`src/rtl/fetch_ctrl_if.sv`:
```
// Fetch-side bus bundle: IM request/response handshake and the ID output handshake.
interface fetch_ctrl_if;
  localparam int unsigned XLEN = 32;

  logic            im_req;
  logic [XLEN-1:0] im_addr;
  logic            im_gnt;
  logic            im_rvalid;
  logic [XLEN-1:0] im_rdata;

  logic            id_valid;
  logic [XLEN-1:0] id_instr;
  logic [XLEN-1:0] id_pc;
  logic            id_ready;

  modport master (
    output im_req, im_addr, id_valid, id_instr, id_pc,
    input  im_gnt, im_rvalid, im_rdata, id_ready
  );

  modport slave (
    input  im_req, im_addr, id_valid, id_instr, id_pc,
    output im_gnt, im_rvalid, im_rdata, id_ready
  );
endinterface

```
`src/rtl/fetch_ctrl.sv`:
```
// Fetch sequencer: owns the fetch PC, one-outstanding IM reads, one-entry ID output plus skid.
// Define FETCH_CTRL_PERF_EN to add perf_fetch / perf_stall / perf_flush counters.
module fetch_ctrl #(
  localparam int unsigned XLEN     = 32,
  parameter  logic [XLEN-1:0] RESET_PC = 32'h0000_0000
) (
  input  logic            clk,
  input  logic            rst_n,
  input  logic            halt,
  input  logic            br_taken,
  input  logic            br_abs,
  input  logic [XLEN-1:0] br_pc,
  input  logic [15:0]     br_rel,
  input  logic [XLEN-1:0] br_abs_addr,
  input  logic [15:0]     br_offset,
  fetch_ctrl_if.master    bus
`ifdef FETCH_CTRL_PERF_EN
  ,
  output logic [XLEN-1:0] perf_fetch,
  output logic [XLEN-1:0] perf_stall,
  output logic [XLEN-1:0] perf_flush
`endif
);

  typedef enum logic [1:0] {
    S_IDLE = 2'd0,
    S_REQ  = 2'd1,
    S_WAIT = 2'd2,
    S_HOLD = 2'd3
  } state_t;

  state_t          state;
  logic [XLEN-1:0] fetch_pc;
  logic [XLEN-1:0] req_pc;
  logic [XLEN-1:0] skid_instr;
  logic [XLEN-1:0] skid_pc;
  logic            drop;
  logic            im_req_q;
  logic            id_valid_q;
  logic [XLEN-1:0] id_instr_q;
  logic [XLEN-1:0] id_pc_q;

  logic [XLEN-1:0] rel_off_c;
  logic [XLEN-1:0] abs_off_c;
  logic [XLEN-1:0] br_sum_c;
  logic [XLEN-1:0] br_target_c;

  // Branch target: relative offset is in words, absolute offset in bytes; result word-aligned.
  always_comb begin
    rel_off_c   = {{(XLEN-18){br_rel[15]}}, br_rel, 2'b00};
    abs_off_c   = {{(XLEN-16){br_offset[15]}}, br_offset};
    br_sum_c    = br_abs ? (br_abs_addr + abs_off_c) : (br_pc + rel_off_c);
    br_target_c = br_sum_c & ~XLEN'(3);
  end

  // Sequencer: a redirect overrides every other event in the same cycle.
  always_ff @(posedge clk or negedge rst_n) begin
    if (!rst_n) begin
      state      <= S_IDLE;
      fetch_pc   <= RESET_PC;
      req_pc     <= '0;
      skid_instr <= '0;
      skid_pc    <= '0;
      drop       <= 1'b0;
      im_req_q   <= 1'b0;
      id_valid_q <= 1'b0;
      id_instr_q <= '0;
      id_pc_q    <= '0;
    end else if (br_taken) begin
      fetch_pc   <= br_target_c;
      id_valid_q <= 1'b0;
      // An accepted request still owes us a response that must be thrown away.
      if ((state == S_WAIT && !bus.im_rvalid) || (state == S_REQ && bus.im_gnt)) begin
        state    <= S_WAIT;
        drop     <= 1'b1;
        im_req_q <= 1'b0;
      end else begin
        state    <= halt ? S_IDLE : S_REQ;
        drop     <= 1'b0;
        im_req_q <= !halt;
      end
    end else begin
      if (id_valid_q && bus.id_ready) begin
        id_valid_q <= 1'b0;
      end
      case (state)
        S_IDLE: begin
          if (!halt) begin
            state    <= S_REQ;
            im_req_q <= 1'b1;
          end
        end
        S_REQ: begin
          if (bus.im_gnt) begin
            req_pc   <= fetch_pc;
            fetch_pc <= fetch_pc + XLEN'(4);
            state    <= S_WAIT;
            im_req_q <= 1'b0;
          end else if (halt) begin
            state    <= S_IDLE;
            im_req_q <= 1'b0;
          end
        end
        S_WAIT: begin
          if (bus.im_rvalid) begin
            if (drop) begin
              drop     <= 1'b0;
              state    <= halt ? S_IDLE : S_REQ;
              im_req_q <= !halt;
            end else if (!id_valid_q || bus.id_ready) begin
              id_valid_q <= 1'b1;
              id_instr_q <= bus.im_rdata;
              id_pc_q    <= req_pc;
              state      <= halt ? S_IDLE : S_REQ;
              im_req_q   <= !halt;
            end else begin
              skid_instr <= bus.im_rdata;
              skid_pc    <= req_pc;
              state      <= S_HOLD;
            end
          end
        end
        S_HOLD: begin
          if (bus.id_ready) begin
            id_valid_q <= 1'b1;
            id_instr_q <= skid_instr;
            id_pc_q    <= skid_pc;
            state      <= halt ? S_IDLE : S_REQ;
            im_req_q   <= !halt;
          end
        end
        default: begin
          state    <= S_IDLE;
          im_req_q <= 1'b0;
        end
      endcase
    end
  end

  assign bus.im_req   = im_req_q;
  assign bus.im_addr  = fetch_pc;
  assign bus.id_valid = id_valid_q;
  assign bus.id_instr = id_instr_q;
  assign bus.id_pc    = id_pc_q;

`ifdef FETCH_CTRL_PERF_EN
  // Free-running event counters, wrapping on overflow.
  always_ff @(posedge clk or negedge rst_n) begin
    if (!rst_n) begin
      perf_fetch <= '0;
      perf_stall <= '0;
      perf_flush <= '0;
    end else begin
      if (id_valid_q && bus.id_ready) begin
        perf_fetch <= perf_fetch + XLEN'(1);
      end
      if (state == S_HOLD) begin
        perf_stall <= perf_stall + XLEN'(1);
      end
      if (br_taken) begin
        perf_flush <= perf_flush + XLEN'(1);
      end
    end
  end
`endif

endmodule
```
`src/flat_wrapper.sv`:
```
// flat-port wrapper written by rule: the top's interface ports become plain ports
module fetch_ctrl_flat 
#(
  localparam int unsigned XLEN     = 32,
  parameter  logic [XLEN-1:0] RESET_PC = 32'h0000_0000
)
  (clk, rst_n, halt, br_taken, br_abs, br_pc, br_rel, br_abs_addr, br_offset, bus_im_req, bus_im_addr, bus_id_valid, bus_id_instr, bus_id_pc, bus_im_gnt, bus_im_rvalid, bus_im_rdata, bus_id_ready);
  fetch_ctrl_if bus_i ();
  input  logic clk;
  input  logic rst_n;
  input  logic halt;
  input  logic br_taken;
  input  logic br_abs;
  input  logic [XLEN-1:0] br_pc;
  input  logic [15:0] br_rel;
  input  logic [XLEN-1:0] br_abs_addr;
  input  logic [15:0] br_offset;
  output wire logic [$bits(bus_i.im_req)-1:0] bus_im_req;
  output wire logic [$bits(bus_i.im_addr)-1:0] bus_im_addr;
  output wire logic [$bits(bus_i.id_valid)-1:0] bus_id_valid;
  output wire logic [$bits(bus_i.id_instr)-1:0] bus_id_instr;
  output wire logic [$bits(bus_i.id_pc)-1:0] bus_id_pc;
  input wire logic [$bits(bus_i.im_gnt)-1:0] bus_im_gnt;
  input wire logic [$bits(bus_i.im_rvalid)-1:0] bus_im_rvalid;
  input wire logic [$bits(bus_i.im_rdata)-1:0] bus_im_rdata;
  input wire logic [$bits(bus_i.id_ready)-1:0] bus_id_ready;
  assign bus_im_req = bus_i.im_req;
  assign bus_im_addr = bus_i.im_addr;
  assign bus_id_valid = bus_i.id_valid;
  assign bus_id_instr = bus_i.id_instr;
  assign bus_id_pc = bus_i.id_pc;
  assign bus_i.im_gnt = bus_im_gnt;
  assign bus_i.im_rvalid = bus_im_rvalid;
  assign bus_i.im_rdata = bus_im_rdata;
  assign bus_i.id_ready = bus_id_ready;
  fetch_ctrl #(.RESET_PC(RESET_PC)) u_core (.clk(clk), .rst_n(rst_n), .halt(halt), .br_taken(br_taken), .br_abs(br_abs), .br_pc(br_pc), .br_rel(br_rel), .br_abs_addr(br_abs_addr), .br_offset(br_offset), .bus(bus_i));
endmodule
```
`config.mk`:
```
export PLATFORM = asap7
export DESIGN_NAME = fetch_ctrl_flat
export DESIGN_NICKNAME = d
export VERILOG_FILES = /design/src/rtl/fetch_ctrl_if.sv /design/src/rtl/fetch_ctrl.sv /design/src/flat_wrapper.sv
export SDC_FILE = /design/constraint.sdc
export NUM_CORES = 1
export LEC_CHECK = 0
export ABC_AREA = 1
export CORE_MARGIN = 1.5
export CORE_UTILIZATION = 58
export CORNER = BC
export DETAILED_ROUTE_END_ITERATION = 12
export DONT_BUFFER_PORTS = 1
export PLACE_DENSITY = 0.79
export SETUP_SLACK_MARGIN = 15.0
export SYNTH_ARGS = -nofsm -noshare
export SYNTH_HDL_FRONTEND = slang
export SYNTH_SLANG_ARGS = --single-unit
export TNS_END_PERCENT = 20
```
`constraint.sdc`:
```
# times in ps, capacitances in fF
create_clock -name clk -period 230 [get_ports clk]
set_input_delay 46 -clock clk [delete_from_list [all_inputs] [get_ports clk]]
set_output_delay 46 -clock clk [all_outputs]
set_load 5 [all_outputs]
```
==> results of run 1 <==
==> logic make-up (layout without fill, tap and decap cells) <==
logic type | Yosys count | in the layout
and+or+nand+nor | 638 | 638
AOI/OAI and AO/OA | 593 | 593
buffers and inverters | 314 | 466
DFF | 189 | 189
xor gates and xnor gates | 115 | 115
adders and majority gates | 2 | 2
other | 2 | 193
==> metal layers <==
| layer | GRT usage [%] | part of all wire [%] | vias to the layer above |
|---|---|---|---|
| M1 | - | - | 6390 |
| M2 | 26.1 | 34 | 8979 |
| M3 | 23.9 | 49 | 1134 |
| M4 | 4.12 | 13 | 160 |
| M5 | 2.68 | 3.6 | 2 |
| M6 | 0 | 0 | 0 |
| M7 | 0 | 0 | - |
==> through the flow <==
stage / hold WS [ps] / cells / setup slack [ps] / utilization [%] / area [um^2]
3_5_place_dp: 37.8 / 2207 / -0.744 / 63.4 / 243
4_1_cts: 1.24 / 2329 / 10.6 / 66.9 / 256
6_report: 2.27 / 2340 / 5.56 / 67.6 / 259
2_1_floorplan: 29.1 / 2044 / -4.20 / - / 236
3_3_place_gp: 37.0 / 2207 / 0.369 / 63.4 / 243
5_1_grt: 0.990 / 2340 / 2.69 / 67.6 / 259
==> final cells by class <==
class                      instances  share of cell area, %
multi-input combinational       1348                   53.9
sequential                       189                   27.7
timing repair buffer             195                   7.18
inverter                         239                   4.12
tie                              193                   3.26
clock buffer                      23                   1.69
tap                              144                   1.62
clock inverter                     9                  0.574
==> power breakdown <==
| group | leakage (uW) | switching [uW] | internal [uW] |
|---|---|---|---|
| registers | 0.0218 | 389 | 1730 |
| logic | 0.115 | 1860 | 1370 |
| clock network | 0.00479 | 477 | 557 |
| total | 0.142 | 2730 | 3660 |
==> worst max-delay path, cell delays in order (launching register included) <==
cell and delay (ps):
DFFASRHQNx1 54, BUFx3 21, NOR2x2 9, AO21x1 21, AOI21x1 10, AND4x2 29, BUFx6f 17, BUFx12f 15
NOR2x2 13, AO21x1 17
==> state kept, by name (all words and copies together), names as in the netlist <==
signal	cells
u_core.bus.id_instr	32
u_core.skid_instr	32
u_core.bus.id_pc	30
u_core.bus.im_addr	30
u_core.req_pc	30
u_core.skid_pc	30
u_core.state	2
u_core.bus.id_valid	1
u_core.bus.im_req	1
u_core.drop	1
==> how the worst max path moves through the flow <==
stage	end	start	depth (start not counted)
after floorplan	u_core.bus.im_addr[30]	u_core.bus.im_addr[2]	12
after global placement	u_core.bus.im_addr[26]	br_rel[15]	11
after detailed placement	u_core.bus.im_addr[16]	br_rel[0]	11
after CTS	u_core.bus.im_addr[20]	u_core.bus.im_addr[2]	11
after global routing	u_core.bus.im_addr[25]	u_core.bus.im_addr[3]	12
final	u_core.bus.id_pc[17]	u_core.state[0]	9
==> cells in the final DEF (no fill, tap or decap), drive strengths merged, types with 5 or more instances in the layout <==
cell type,netlist,final
AOI21,106,106
TIEHI,1,189
DFFASRHQN,189,189
OAI22,5,5
AND2,41,41
NAND2,209,209
OAI21,130,130
OR2,8,8
AND3,22,22
XNOR2,39,39
NOR3,6,6
XOR2,76,76
BUF,75,218
INV,239,245
NOR2,329,329
NAND3,13,13
AO21,254,254
OA21,88,88
==> timing repair <==
| item | 4_1_cts | 5_1_grt |
|---|---|---|
| setup buffers | 12 | 5 |
| setup endpoints to repair | 138 | 135 |
| hold buffers | 77 | 2 |
| pin swaps | 10 | 11 |
| hold endpoints to repair | 272 | 2 |
| cloned | 1 | 2 |
==> impl_results.md, run 1 <==
- Pin count of the biggest net entering global routing: 190
- Synth area leaders: DFFASRHQNx1 32%, NOR2x1 12%, AO21x1 9.8%
- Hold depth: 3
- Highest clock rate: between 4000 and 5000 MHz
- WL per Instance: approximately 2.1 um
- Reg-to-reg slack, setup: ~5.6 ps
- Detailed-router iteration count before antenna repair: 4
- CTS buffer count: 17
- Adder-Cell Fraction of Synth Area: 0.148%
- Crit share post-route: between 90% and 100%
- Vias in the first global route: 15.1k
- FF/Latch Area: slightly above 70 um^2
- CP Data Arrival Time: approximately 280 ps
- CTS tree: done
- Synth Warn #: 1
- M3 WL: roughly 2.5 mm
- Register area share after synthesis: between 30% and 40%
- DRC: 0
- DR iter-0 viols: around 340
- Simple-gate area share of the yosys netlist: between 20% and 30%
- Top cell type's share of synthesized area: a little under a third
- Slew Limit Headroom: between 30% and 40%
- Num rows: 72
- Clock Pin Slew Worst Setup and Hold Paths: 17 ps
- Crit Path Class: reg2reg
- Largest family of logic cells by synthesized area: compound AO/OA/AOI/OAI gates
- FF-to-FF End: u_core.bus.id_pc[17]
- First-pass GRT wire length: about 7.8 mm
- R2R Path Start: u_core.state[0]
- Syn avg cell area: approximately 0.12 um^2
- DRT antenna net count: 0
- Worst-case reg-to-reg path depth: 9
- CP required: between 200 and 300 ps
- Vias per inst: between 7 and 8
- Sink Count: about 190
- Area growth syn-to-layout: 14.4%
- Final hold viol count: 0
- Diode count: 0
- #FFs+latches synth: between 150 and 200
- Die width: about 23 um
- Chip Height: around 23 um
- Hold Crit Class: in2reg
- Core Box Area: ~380 um^2
- Tmin final: roughly 220 ps
- Worst Tran Pin Value: 204 ps
- Synth Instances: about 1.9k
- Hpwl dp: 3.92 mm
- Gr usage total: between 10% and 20%
- Root buffer cell: BUFx4
- XOR/XNOR share of the synthesized area: 8.17%
- Worst VDD drop: 0.00903 V
- Area leader, netlist: DFFASRHQNx1
- RSZ-0062 raised after global routing: true
- M2 wire length: between 1.5 and 2 mm
- Layout cell share with drive strength beyond 1: between 20% and 30%
- Hold Path Origin: br_abs
- Status: complete, no violations
- Port buffer count: 0
- P_leak: ~0.14 uW
- Main synth FF type: DFFASRHQNx1
- Pwr Density: 24700 mW/mm^2
- Fin Setup TNS: 0 ps
- Remaining Overflow, GRT: 0
- # Max-Cap Violations: 0
- Worst Skew: ~5.1 ps
- Endpoints failing setup: 0
- Die Area: around 520 um^2
- Area of the mapped netlist: around 230 um^2
- Area of the multi-input gates: about 140 um^2
- Critical Path Sink Type: flip-flop
- Most frequent cell after synthesis: NOR2x1
- Startpoint Class: flip-flop
- Asr flop ratio synth: 100%
- Post-synthesis cell type count: 40
- Initial Util: 59.1%
- Via count: around 17k
- Commonest cells in the netlist: 321 x NOR2x1, 254 x AO21x1, 235 x INVx1
- Worst Hold Path EP: u_core.bus.im_addr[9]
- Max-slew violation count: 0
- Io pins: roughly 230
- Gpl congestion: a little under 0.6
- Worst Path Max Fanout: 18
- Wire length on M4: 666 um
- Layout filler cell count: between 1.5k and 2k
- Compound-Gate Fraction of Synth Area: a little over a quarter
- Longest Clk Path Bufs: 2
- Htree depth: 4
- Nets: between 2k and 2.5k
- Worst skew pair latency: between 60 and 70 ps
- Total power: ~6400 uW
- Final wirelength: 5.02 mm
No activity file was read; power rests on OpenSTA's default activity.
==> run 2: changes to the inputs <==
GPL_TIMING_DRIVEN = 0   (was not set)
==> impl_results.md, run 2 (synthesis gave the netlist of run 1 again) <==
- Status: complete, no violations
- P_leak: 0.140 uW
- Hold depth: 3
- Crit share post-route: 99.0%
- Commonest non-fill, non-tap cell in the layout: NOR2x1
- # Max-Cap Violations: 0
- Clock Pin Slew Worst Setup and Hold Paths: roughly 14 ps
- Slowest Stage Delay on Critical Path: around 45 ps
- Pre-CTS setup slack: -24.8 ps
- Total power: approximately 6400 uW
- Worst VDD drop: 0.00895 V
- DRC: 0
- Max-slew violation count: 0
- CP max stage cell: DFFASRHQNx1
- CP required: approximately 280 ps
- CP Cell Sequence: INVx3, AND2x4, NAND2x2, NOR2x2, AND2x4, INVx4, NOR2x2, NAND2x2, NOR2x1, XOR2x2, NAND2x1, NAND3x1
- Layout cell share with drive strength beyond 1: 23.6%
- Nets: approximately 2.3k
- Port buffer count: 0
- Endpoints failing setup: 0
- Root buffer cell: BUFx4
- Via count: between 15k and 20k
- Reg-to-reg slack, setup: roughly 2.3 ps
- Initial Util: between 50% and 60%
- Htree depth: 4
- Gr usage total: 12.4%
- Layout filler cell count: just under 2k
- FF-to-FF End: u_core.bus.im_addr[30]
- Worst-case reg-to-reg path depth: 12
- R2R Path Start: u_core.bus.im_addr[4]
- Chip Height: between 20 and 25 um
- CTS tree: done
- Final wirelength: approximately 5.4 mm
- Diode count: 0
- Hold Path Origin: bus_id_ready
- CTS buffer count: 17
- Startpoint Class: flip-flop
- Most frequent cells in the layout: 314 x NOR2x1, 254 x AO21x1, 220 x INVx1
- Tmin final: between 200 and 250 ps
- Worst Tran Pin Value: about 280 ps
- Vias per inst: about 7.3
- WHS: 6.93 ps
- Pin count of the biggest net entering global routing: 190
- Sink Count: 189
- Longest Clk Path Bufs: 2
- Worst Path Max Fanout: 5
- Worst Skew: 5.46 ps
- M2 wire length: 1.77 mm
- Hold Crit Class: in2reg
- Final hold viol count: 0
- First-pass GRT wire length: 8.18 mm
- Vias in the first global route: approximately 15k
- Area growth syn-to-layout: 13.3%
- Pwr Density: around 25000 mW/mm^2
- DRT antenna net count: 0
- Slack of the critical path: 2.33 ps
- Io pins: between 200 and 250
- Worst Hold Path EP: u_core.bus.id_valid
- Hpwl dp: between 4 and 5 mm
- Remaining Overflow, GRT: 0
- Core Box Area: approximately 380 um^2
- Num rows: between 70 and 80
- Highest clock rate: 4390 MHz
- CP Data Arrival Time: 276 ps
- Wire length on M4: about 710 um
- Slew Limit Headroom: 12.5%
- Crit Path Class: reg2reg
- Critical Path Sink Type: flip-flop
- Detailed-router iteration count before antenna repair: 4
- RSZ-0062 raised after global routing: true
- WL per Instance: ~2.3 um
- M3 WL: 2.69 mm
- Gpl congestion: 0.588
- Worst skew pair latency: around 66 ps
- DR iter-0 viols: 280
- Die Area: 518 um^2
- Die width: roughly 23 um
## run 2: cell types whose count changed in the layout (fill, tap and decap cells not counted), moves of 6 or more
cell     before  now
BUFx12f       4   10
BUFx2        80  120
BUFx3        91   28
INVx1       229  220
INVx2         7   13
NOR2x1      307  314
NOR2x2       22   15
## run 2: critical path: cells and delay by family (launching register included)
family / cells / cell delay (ps)
buf+inv: 2 / 22
simple gates: 9 / 113
flops: 1 / 45
xor+xnor: 1 / 27
## run 2: report_power, final
group | switching, uW | internal (uW) | total (uW) | leakage [uW]
Sequential | 399 | 1730 | 2130 | 0.0218
Combinational | 1900 | 1350 | 3250 | 0.113
Clock | 464 | 559 | 1020 | 0.00468
## run 2: worst max path at each step
stage                                      from                     end  slack [ps]
after floorplan           u_core.bus.im_addr[2]  u_core.bus.im_addr[30]          -4
after global placement            br_offset[15]  u_core.bus.im_addr[30]         -21
after detailed placement          br_offset[15]  u_core.bus.im_addr[30]         -25
after CTS                 u_core.bus.im_addr[4]  u_core.bus.im_addr[30]          -1
after global routing      u_core.bus.im_addr[2]  u_core.bus.im_addr[30]          -4
final                     u_core.bus.im_addr[4]  u_core.bus.im_addr[30]           2
## run 2: final cells by class
cell class / instances / area, um^2 / area share [%]
multi-input combinational: 1348 / 140 / 54.4
sequential: 189 / 71.6 / 27.9
inverter: 239 / 10.8 / 4.22
timing repair buffer: 99 / 8.69 / 3.39
tie: 193 / 8.44 / 3.29
buffer: 75 / 8.02 / 3.13
clock buffer: 25 / 4.53 / 1.77
tap: 144 / 4.20 / 1.64
clock inverter: 7 / 0.612 / 0.239
## run 2: what timing repair did
item                       in CTS  in global routing
setup buffers                  12                 10
setup endpoints to repair     152                147
pin swaps                      10                 26
hold endpoints to repair      254                 14
cloned                          0                  4
hold buffers                   67                  4
## run 2: per-stage QoR
step                      instances  utilization (%)  setup TNS [ps]  instance area (um^2)
after floorplan                2044                -           -9.18                   236
after global placement         2188             62.6           -1572                   240
after detailed placement       2188             62.6           -1825                   240
after CTS                      2299             65.9           -1.02                   252
after global routing           2319             67.0           -15.1                   257
final                          2319             67.0               0                   257
## run 2: layer usage
| metal | track usage, % | up-vias | part of all wire, % |
|---|---|---|---|
| M1 | - | 6347 | - |
| M2 | 28.0 | 9164 | 33 |
| M3 | 25.7 | 1228 | 50 |
| M4 | 3.83 | 186 | 13 |
| M5 | 2.82 | 0 | 3.6 |
| M6 | 0 | 0 | 0 |
| M7 | 0 | - | 0 |
==> run 3: changes to the inputs <==
CTS_BUF_LIST = BUFx8_ASAP7_75t_R BUFx16f_ASAP7_75t_R   (was not set)
==> impl_results.md, run 3 (synthesis gave the netlist of run 1 again) <==
- # Max-Cap Violations: 0
- Gpl congestion: about 0.59
- Commonest non-fill, non-tap cell in the layout: NOR2x1
- Core Box Area: about 380 um^2
- Final core occ: 67.2%
- Vias per inst: about 7.3
- Highest clock rate: approximately 4400 MHz
- Hpwl dp: between 4 and 5 mm
- Slew Limit Headroom: 47.8%
- Chip Height: 22.8 um
- Num rows: slightly above 70
- WHS: between 0.1 and 0.15 ps
- CP required: 275 ps
- CP Cell Sequence: BUFx3, AND3x4, AO21x1, AOI21x1, AND4x1, BUFx6f, BUFx12f, BUFx4f, AO21x1
- Die width: around 23 um
- Worst VDD drop: about 0.011 V
- Max-slew violation count: 0
- Gr usage total: roughly 12%
- RSZ-0062 raised after global routing: true
- Nets: between 2k and 2.5k
- Area growth syn-to-layout: 13.7%
- Fin area: between 200 and 300 um^2
- Layout cell share with drive strength beyond 1: a little under a quarter
- DRC: 0
- Dpl cells: approximately 2.2k
- Sink Count: ~190
- CTS buffer count: 17
- Crit share post-route: between 90% and 100%
- Io pins: around 230
- CP Buf/Inv Count: 4
- Status: complete, no violations
- Port buffer count: 0
- First-pass GRT wire length: 8.18 mm
- Most frequent CP cell: AO21x1
- Remaining Overflow, GRT: 0
- Clock Pin Slew Worst Setup and Hold Paths: 12 ps
- Endpoints failing setup: 0
- WL per Instance: 2.32 um
- Crit Path Class: reg2reg
- Worst skew pair latency: approximately 63 ps
- Instance area after placement: about 240 um^2
- Worst Tran Pin Value: 167 ps
- Worst Skew: about 7.7 ps
- DRT antenna net count: 0
- Final hold viol count: 0
- Diode count: 0
- Htree depth: 4
- Most frequent cells in the layout: 316 x NOR2x1, 254 x AO21x1, 224 x INVx1
- Worst Path Max Fanout: 9
- Startpoint Class: flip-flop
- Finished Layout Cells: about 2.3k
- Root buffer cell: BUFx8
- Slowest Stage Delay on Critical Path: 47 ps
- CP delay by family, top: buffers and inverters
- Vias in the first global route: approximately 15k
- Longest Clk Path Bufs: 2
- P_leak: about 0.14 uW
- CP max stage cell: DFFASRHQNx1
- Slack of the critical path: ~1.7 ps
- Pre-CTS setup slack: -24.8 ps
- Initial Util: 59.1%
- Pwr Density: 25600 mW/mm^2
- Pin count of the biggest net entering global routing: 190
- Detailed-router iteration count before antenna repair: 4
- Final wirelength: around 5.4 mm
- DR iter-0 viols: a little under 300
- Hold Crit Class: in2async
- Via count: 16.9k
- CP Data Arrival Time: 273 ps
- CTS tree: done
- Critical Path Sink Type: flip-flop
- Die Area: between 500 and 600 um^2
- Tmin final: approximately 230 ps
-- run 3: cell types whose count changed in the layout (fill, tap and decap cells not counted), moves of 2 or more --
cell	previous run	this run
NOR2x1	314	316
BUFx10	16	0
BUFx16f	2	18
BUFx3	28	35
INVx1	220	224
BUFx4f	4	8
BUFx2	120	105
INVx2	13	15
BUFx6f	13	8
NOR2x2	15	13
BUFx12	3	0
-- run 3: layout make-up --
cell class	count	area (um^2)
multi-input combinational	1348	139
clock buffer	18	5.48
tie	193	8.44
buffer	75	7.98
inverter	239	10.8
fill	1967	126
sequential	189	71.6
tap	144	4.20
clock inverter	14	0.962
timing repair buffer	95	8.54
-- run 3: report_power, final --
| part | total (uW) | switching [uW] | internal, uW |
|---|---|---|---|
| clock network | 1230 | 516 | 710 |
| registers | 2130 | 396 | 1730 |
| logic | 3240 | 1900 | 1340 |
-- run 3: worst paths after layout --
path	from	to	slack, ps	cells after the start
max in group asynchronous	rst_n	u_core.bus.id_pc[12]	91	4
hold reg to reg	u_core.bus.im_addr[6]	u_core.bus.im_addr[6]	47	1
hold / removal	rst_n	u_core.bus.id_instr[26]	0.1	2
setup reg to reg	u_core.state[0]	u_core.bus.id_instr[21]	2	9
min in group clk	bus_im_rdata[30]	u_core.bus.id_instr[30]	1	2
setup / recovery	u_core.state[0]	u_core.bus.id_instr[21]	2	9
-- run 3: timing repair --
item,in CTS,in global routing
hold buffers,65,2
setup endpoints to repair,152,142
gates cloned,0,6
setup buffers,14,6
hold endpoints to repair,253,32
pin swaps,4,24
-- run 3: metal layers --
metal	vias to the layer above	routed length, um	GRT usage [%]
M2	9173	1770	27.7
M1	6339	-	-
M5	4	196	2.98
M4	185	722	3.93
M6	0	0	0
M3	1248	2690	25.7
M7	-	0	0
-- run 3: stage by stage --
stage,TNS (ps),total power (uW)
2_1_floorplan,-9.18,4830
4_1_cts,0,6490
3_5_place_dp,-1825,5170
6_report,0,6600
3_3_place_gp,-1572,5140
5_1_grt,-44.2,6780
